**config.mk**
```make
export PLATFORM = asap7
export DESIGN_NAME = inst_issuer_p4
export DESIGN_NICKNAME = d
export VERILOG_FILES = /design/src/rtl/regbank_p4_pkg.sv /design/src/rtl/inst_fifo_p4.sv /design/src/rtl/inst_issuer_p4.sv
export SDC_FILE = /design/constraint.sdc
export NUM_CORES = 1
export LEC_CHECK = 0
export BUFFER_PORTS_ARGS = -buffer_cell BUFx2_ASAP7_75t_R
export CORE_AREA = 1.5 1.5 21.4 21.6
export CORNER = BC
export CTS_BUF_LIST = BUFx16f_ASAP7_75t_R
export DETAILED_ROUTE_END_ITERATION = 7
export DIE_AREA = 0 0 22.9 23.1
export HOLD_SLACK_MARGIN = 15.0
export SYNTH_ARGS = -nofsm -noshare
export SYNTH_HDL_FRONTEND = slang
export SYNTH_SLANG_ARGS = --single-unit
```
**constraint.sdc**
```tcl
# times in ps, capacitances in fF
create_clock -name clock -period 315 [get_ports clock]
set_clock_uncertainty 20 [all_clocks]
set_input_delay 47.25 -clock clock [delete_from_list [all_inputs] [get_ports clock]]
set_output_delay 47.25 -clock clock [all_outputs]
set_load 2 [all_outputs]
```
**src/rtl/regbank_p4_pkg.sv**
```systemverilog
// Shared definitions for the 4-register bank and its instruction issuer.
//   - Opcode constants, which the bank decodes and the issuer validates.
//   - Instruction field positions: opcode [11:8], immediate [7:0].
//   - Issuer FSM state encoding.
//   - opcode_legal(): true for the opcodes the bank understands.
package regbank_p4_pkg;

   localparam int INST_W  = 12;
   localparam int OPC_MSB = 11;
   localparam int OPC_LSB = 8;
   localparam int IMM_MSB = 7;
   localparam int IMM_LSB = 0;

   localparam logic [3:0] OPC_NOP = 4'd0;
   localparam logic [3:0] OPC_LD0 = 4'd1;
   localparam logic [3:0] OPC_LD1 = 4'd2;
   localparam logic [3:0] OPC_LD2 = 4'd3;
   localparam logic [3:0] OPC_LD3 = 4'd4;

   typedef enum logic [2:0] {
      ST_RESET = 3'd0,
      ST_IDLE  = 3'd1,
      ST_ISSUE = 3'd2,
      ST_GAP   = 3'd3,
      ST_ERROR = 3'd4
   } issuer_state_e;

   // Opcodes are contiguous from NOP up to LD3.
   function automatic logic opcode_legal(input logic [3:0] opc);
      return (opc <= OPC_LD3);
   endfunction

endpackage

```
**src/rtl/inst_fifo_p4.sv**
```systemverilog
// Synchronous instruction FIFO, DEPTH x INST_W bits.
// Ports:
//   i_clock    clock, rising edge
//   i_rst_n    asynchronous active-low reset (empties the FIFO)
//   i_flush    synchronous discard of all contents
//   i_push     write i_wr_data (ignored when full unless a pop happens too)
//   i_wr_data  entry to write
//   i_pop      advance the head (ignored when empty)
//   o_rd_data  current head entry (combinational read)
//   o_full     count == DEPTH
//   o_empty    count == 0
//   o_count    occupancy, 0..DEPTH
// Pointers are log2(DEPTH) bits and wrap naturally; the separate count
// is what tells full from empty when the pointers are equal.
module inst_fifo_p4
   import regbank_p4_pkg::*;
#(
   parameter int DEPTH = 16,
   parameter int CW    = 5
) (
   input  logic              i_clock,
   input  logic              i_rst_n,
   input  logic              i_flush,
   input  logic              i_push,
   input  logic [INST_W-1:0] i_wr_data,
   input  logic              i_pop,
   output logic [INST_W-1:0] o_rd_data,
   output logic              o_full,
   output logic              o_empty,
   output logic [CW-1:0]     o_count
);

   localparam int AW = $clog2(DEPTH);

   logic [INST_W-1:0] r_mem [DEPTH];
   logic [AW-1:0]     r_wr_ptr;
   logic [AW-1:0]     r_rd_ptr;
   logic [CW-1:0]     r_count;

   logic w_do_push;
   logic w_do_pop;

   assign w_do_pop  = i_pop && (r_count != '0);
   // A push into a full FIFO is only safe when the head leaves in the same cycle.
   assign w_do_push = i_push && ((r_count != CW'(DEPTH)) || w_do_pop);

   always_ff @(posedge i_clock or negedge i_rst_n) begin
      if (!i_rst_n) begin
         r_wr_ptr <= '0;
         r_rd_ptr <= '0;
         r_count  <= '0;
      end else if (i_flush) begin
         r_wr_ptr <= '0;
         r_rd_ptr <= '0;
         r_count  <= '0;
      end else begin
         if (w_do_push) r_wr_ptr <= r_wr_ptr + AW'(1);
         if (w_do_pop)  r_rd_ptr <= r_rd_ptr + AW'(1);
         r_count <= r_count + CW'(w_do_push) - CW'(w_do_pop);
      end
   end

   // Storage needs no reset; only entries below the count are ever read.
   always_ff @(posedge i_clock) begin
      if (w_do_push && !i_flush) r_mem[r_wr_ptr] <= i_wr_data;
   end

   assign o_rd_data = r_mem[r_rd_ptr];
   assign o_full    = (r_count == CW'(DEPTH));
   assign o_empty   = (r_count == '0);
   assign o_count   = r_count;

endmodule

```
**src/rtl/inst_issuer_p4.sv**
```systemverilog
// Instruction issuer for the 4-register bank.
// Buffers {opcode, imm} instructions from a host and plays them out to
// the bank on command, optionally spacing them by GAP idle cycles.
// Ports:
//   clock       clock, rising edge
//   reset       asynchronous active-low reset
//   load_inst   instruction to append ([11:8] opcode, [7:0] imm)
//   load_en     append load_inst this cycle
//   load_ready  buffer has room and the issuer is not in Reset/Error
//   start       single-cycle pulse: play out the buffer
//   inst        instruction to the bank (0 whenever inst_en is low)
//   inst_en     inst valid this cycle
//   busy        a run is in progress (Issue or Gap)
//   done        one-cycle pulse when a run finishes (or start on empty)
//   err         sticky: illegal opcode or overflow seen since reset
//   count       buffer occupancy
// Handshakes: load_en is a request that the issuer samples every active
// cycle; a load while load_ready is low is an error, not a stall, so
// the host must honour load_ready. inst_en is a one-cycle strobe with no
// back-pressure; the bank takes inst on every cycle inst_en is high.
// All outputs are registers, derived from the next state at each edge;
// r_state is the observable FSM state.
module inst_issuer_p4
   import regbank_p4_pkg::*;
#(
   parameter int DEPTH = 16,
   parameter int GAP   = 0,
   parameter int CW    = 5
) (
   input  logic              clock,
   input  logic              reset,
   input  logic [INST_W-1:0] load_inst,
   input  logic              load_en,
   output logic              load_ready,
   input  logic              start,
   output logic [INST_W-1:0] inst,
   output logic              inst_en,
   output logic              busy,
   output logic              done,
   output logic              err,
   output logic [CW-1:0]     count
);

   issuer_state_e r_state;
   issuer_state_e w_state_nxt;
   logic [3:0]    r_gap;
   logic [3:0]    w_gap_nxt;

   logic [INST_W-1:0] r_inst;
   logic              r_inst_en;
   logic              r_busy;
   logic              r_done;
   logic              r_err;
   logic              r_load_ready;

   logic              w_active;
   logic              w_opc_ok;
   logic              w_load_err;
   logic              w_push;
   logic              w_pop;
   logic              w_done_nxt;
   logic              w_full;
   logic              w_empty;
   logic [INST_W-1:0] w_head;
   logic [CW-1:0]     w_count;
   logic [CW-1:0]     w_count_nxt;
   logic              w_nxt_busy;
   logic              w_nxt_active;

   assign w_active   = (r_state == ST_IDLE) || (r_state == ST_ISSUE) || (r_state == ST_GAP);
   assign w_opc_ok   = opcode_legal(load_inst[OPC_MSB:OPC_LSB]);
   assign w_load_err = w_active && load_en && (!w_opc_ok || w_full);
   assign w_push     = w_active && load_en && !w_load_err;

   inst_fifo_p4 #(
      .DEPTH (DEPTH),
      .CW    (CW)
   ) u_fifo (
      .i_clock   (clock),
      .i_rst_n   (reset),
      .i_flush   (w_load_err),
      .i_push    (w_push),
      .i_wr_data (load_inst),
      .i_pop     (w_pop),
      .o_rd_data (w_head),
      .o_full    (w_full),
      .o_empty   (w_empty),
      .o_count   (w_count)
   );

   // Issue state = the cycle inst_en is high; the pop that feeds it is
   // decided one cycle earlier. Gap counts down the idle cycles; a run
   // ends at the end of an Issue cycle that finds the buffer empty.
   always_comb begin
      w_state_nxt = r_state;
      w_gap_nxt   = r_gap;
      w_pop       = 1'b0;
      w_done_nxt  = 1'b0;
      case (r_state)
         ST_RESET: begin
            w_state_nxt = ST_IDLE;
         end
         ST_IDLE: begin
            if (start) begin
               if (!w_empty) begin
                  w_pop       = 1'b1;
                  w_state_nxt = ST_ISSUE;
               end else begin
                  w_done_nxt = 1'b1;
               end
            end
         end
         ST_ISSUE: begin
            if (w_empty && !w_push) begin
               w_state_nxt = ST_IDLE;
               w_done_nxt  = 1'b1;
            end else if (GAP > 0) begin
               w_state_nxt = ST_GAP;
               w_gap_nxt   = 4'(GAP - 1);
            end else if (!w_empty) begin
               w_pop       = 1'b1;
            end else begin
               // GAP=0 but the only entry arrives now: wait one cycle in Gap
               // so it can be popped once it is actually stored.
               w_state_nxt = ST_GAP;
               w_gap_nxt   = 4'd0;
            end
         end
         ST_GAP: begin
            if (r_gap != 4'd0) begin
               w_gap_nxt = r_gap - 4'd1;
            end else if (!w_empty) begin
               w_pop       = 1'b1;
               w_state_nxt = ST_ISSUE;
            end else if (!w_push) begin
               w_state_nxt = ST_IDLE;
               w_done_nxt  = 1'b1;
            end
         end
         ST_ERROR: begin
            w_state_nxt = ST_ERROR;
         end
         default: begin
            w_state_nxt = ST_ERROR;
         end
      endcase
      // A bad load wins over everything, including a pop in this cycle.
      if (w_load_err) begin
         w_state_nxt = ST_ERROR;
         w_pop       = 1'b0;
         w_done_nxt  = 1'b0;
      end
   end

   assign w_count_nxt  = w_load_err ? '0 : (w_count + CW'(w_push) - CW'(w_pop));
   assign w_nxt_busy   = (w_state_nxt == ST_ISSUE) || (w_state_nxt == ST_GAP);
   assign w_nxt_active = w_nxt_busy || (w_state_nxt == ST_IDLE);

   always_ff @(posedge clock or negedge reset) begin
      if (!reset) begin
         r_state      <= ST_RESET;
         r_gap        <= 4'd0;
         r_inst       <= '0;
         r_inst_en    <= 1'b0;
         r_busy       <= 1'b0;
         r_done       <= 1'b0;
         r_err        <= 1'b0;
         r_load_ready <= 1'b0;
      end else begin
         r_state      <= w_state_nxt;
         r_gap        <= w_gap_nxt;
         r_inst_en    <= w_pop;
         r_inst       <= w_pop ? w_head : '0;
         r_busy       <= w_nxt_busy;
         r_done       <= w_done_nxt;
         r_err        <= (w_state_nxt == ST_ERROR);
         r_load_ready <= w_nxt_active && (w_count_nxt != CW'(DEPTH));
      end
   end

   assign inst       = r_inst;
   assign inst_en    = r_inst_en;
   assign busy       = r_busy;
   assign done       = r_done;
   assign err        = r_err;
   assign load_ready = r_load_ready;
   assign count      = w_count;

endmodule
```
==> results.py <==
metrics = {
    "route": {
        "wl_m2_um": 1420,
        "drc": 0,
        "m3_length_um": 1560,
        "avgRoutedWirePerCell_um": 2.29,
        "dr.pass1.iters": 4,
        "routed_wl_um": 3230,
        "num_vias": 10449,
        "ant_nets": 0,
        "routed_via_density": 7.39,
        "wl_m4_um": 201,
        "drt_iter0_drc": 151,
    },
    "layout": {
        "n_antenna_cell": 0,
        "final_area_sq_um": 168,
        "final_cells": 1413,
        "fin_util_pct": 42.3,
        "nNetsFinal": 1273,
        "syn_to_final_growth_pct": 7.09,
        "fillers": 1947,
        "drive_gt1_share_pct": 31.2,
    },
    "clocking": {
        "post_cts_resized": 0,
        "cts_setup_buffers": 0,
        "worstSkewPairLatency_ps": 54,
        "cts_num_sinks": 227,
        "numCtsBuffers": 14,
        "clock_path_buffers": 3,
        "ctsRootBufferMaster": "BUFx16f",
        "cts_tree": "done",
        "cts_max_level": 1,
        "clk_pin_slew_ps": 15,
    },
    "floorplan": {
        "start_util_pct": 39.5,
        "die_h_um": 23.1,
        "die_area_sq_um": 529,
        "die_w_um": 22.9,
        "fp-row-count": 74,
        "io_pins": 38,
        "core_sq_um": 397,
    },
    "min_path": {
        "hp-class": "flop to flop",
        "hold_depth": 1,
        "min_to": "u_fifo.r_mem[0][11]$_DFFE_PP_",
        "min_from": "u_fifo.r_mem[0][11]$_DFFE_PP_",
    },
    "placement": {
        "post-dp-hpwl_um": 2060,
        "place_inst": 1375,
        "gp_congestion": 0.588,
        "pre_cts_slack_ps": 20.8,
        "port_buffers": 37,
        "place_area_sq_um": 161,
    },
    "sta": {
        "setup_tns_ps": -58.7,
        "rsz0062_at_grt": "no",
        "slew_headroom_pct": 19.5,
        "post-route-period-util_pct": 107,
        "finalCriticalPeriod_ps": 339,
        "fmax_ghz": 2.95,
        "tightest_slew_ps": 258,
        "whs_ps": 19.3,
        "setup_ws_ps": -23.6,
        "hold_viol": 0,
        "setup_violations": 4,
        "slew_violations": 0,
    },
    "synthesis": {
        "ys_warn_count": 1,
        "syn_avg_cell_area_sq_um": 0.128,
        "synth.area.top_cells": "DFFHQNx1 36%, NAND2x1 12%, OA21x2 9.8%, DFFASRHQNx1 8.5%, OA211x2 7.6%",
        "synth.largest_area_cell": "DFFHQNx1",
        "synth_top_area_share_pct": 35.7,
        "synth_seq_cells": 227,
        "syn_inst": 1228,
        "ys_seq_area_share_pct": 44.2,
        "syn_area_sq_um": 157,
        "synth_cell_type_count": 31,
    },
    "setup_path": {
        "crit_fanout": 90,
        "rr_endpoint": "inst[8]$_DFF_PN0_",
        "crit_required_ps": 343,
        "crit_start": "u_fifo.r_rd_ptr[0]$_DFFE_PN0P_",
        "reg2reg_slack_ps": -24,
        "end_kind": "flop",
        "critPathKind": "flop to flop",
        "worstPathArrival_ps": 366,
        "startpoint_type": "flop",
        "r2r_start": "u_fifo.r_rd_ptr[0]$_DFFE_PN0P_",
        "r2r_cells": 5,
    },
    "global_routing": {
        "grt_pass1_vias": 9108,
        "grt-ovfl-total": 0,
        "grt_pass1_wl_um": 4930,
        "track_usage_pct": 7.15,
        "grt_start_max_net_pins": 91,
    },
    "status": {
        "violations": "setup timing",
        "outcome": "complete, but fails checks",
    },
    "job": {
        "max_cap_viol_count": 0,
    },
    "power_and_ir_drop": {
        "p_leak_nw": 112,
        "power_mw": 3.44,
        "vdd_ir_drop_max_mv": 8.02,
        "powerDensity_nw_per_um2": 20500,
    },
}
## worst max-delay path, cell delays in order (launching register included)
cell and delay, ps:
DFFASRHQNx1 61, BUFx24 31, OA211x2 83, OR3x1 23, AND3x1 15, OA21x2 18
## area by class of cell
class	instances	area, sq um	share of cell area (%)
clock buffer	15	4.81	2.87
clock inverter	9	0.846	0.504
inverter	134	5.86	3.49
multi-input combinational	762	73.7	44.0
sequential	227	69.3	41.3
tap	148	4.32	2.57
tie	35	1.53	0.913
timing repair buffer	83	7.39	4.41
## cell usage in the layout, fill, tap and decap left out, drive strengths merged
cell type,netlist,layout
NAND3,1,1
AND2,21,21
AND5,2,2
OR5,5,5
AO21,88,88
AND4,13,13
CKINVDC,0,1
AO221,1,1
XOR2,1,1
BUF,104,98
NOR2,42,42
DFFASRHQN,35,35
NAND2,210,210
OAI21,5,5
OA33,1,1
OR2,5,5
OA211,102,102
TIEHI,1,35
OR3,56,56
AOI221,2,2
OR4,10,10
XNOR2,5,5
DFFHQN,192,192
OA22,2,2
OA21,151,151
AOI211,1,1
AND3,33,33
AOI21,5,5
INV,134,142
## cells in the mapped netlist (all sizes together)
library cell / count
OR3: 56
OA33: 1
NAND3: 1
AOI211: 1
NOR2: 42
BUF: 104
XNOR2: 5
TIEHI: 1
AND3: 33
OA211: 102
AND5: 2
OA22: 2
INV: 134
AOI221: 2
AO21: 88
XOR2: 1
OR5: 5
OR4: 10
OA21: 151
DFFASRHQN: 35
NAND2: 210
AND4: 13
OR2: 5
OAI21: 5
AO221: 1
AOI21: 5
DFFHQN: 192
AND2: 21
## cells by family after synthesis
family	after synthesis	share of synthesized area [%]
and+or+nand+nor	398	22.6
AOI/OAI and AO/OA	358	23.8
buffers and inverters	238	8.68
DFF	227	44.2
xor gates and xnor gates	6	0.614
other	1	0.0279
## report_power, final
part | total [mW] | switching (mW) | internal, mW
logic | 1.27 | 0.625 | 0.640
registers | 1.32 | 0.106 | 1.22
clock network | 0.856 | 0.407 | 0.449
## sequential cells by signal (all words and copies together) (netlist names)
signal and cells:
u_fifo.r_mem 192, inst 12, u_fifo.o_count 5, r_gap 4
u_fifo.r_rd_ptr 4, u_fifo.r_wr_ptr 4, r_state 2, done 1
err 1, inst_en 1, load_ready 1
## routing by layer
layer  part of all wire (%)  vias up  global-route usage, %
M5                      1.5        2                   1.03
M6                        0        0                      0
M2                       44     5868                   17.9
M1                        -     4103                      -
M4                      6.2       46                   1.06
M3                       48      430                   14.5
M7                        0        -                      0
## worst max-delay path by stage
stage / endpoint / slack [ps]
3_5_place_dp: u_fifo.r_mem[15][3]$_DFFE_PP_ / 21
5_1_grt: inst[4]$_DFF_PN0_ / 9
3_3_place_gp: u_fifo.r_mem[15][10]$_DFFE_PP_ / 26
2_1_floorplan: u_fifo.o_count[4]$_DFF_PN0_ / 58
4_1_cts: u_fifo.r_mem[15][7]$_DFFE_PP_ / 24
6_report: inst[8]$_DFF_PN0_ / -24
## timing repair
action	4_1_cts	5_1_grt
hold endpoints to repair	177	0
hold buffers	14	0
endpoints found under the setup margin	0	0
Note: power is estimated with default switching activity, not from simulation.
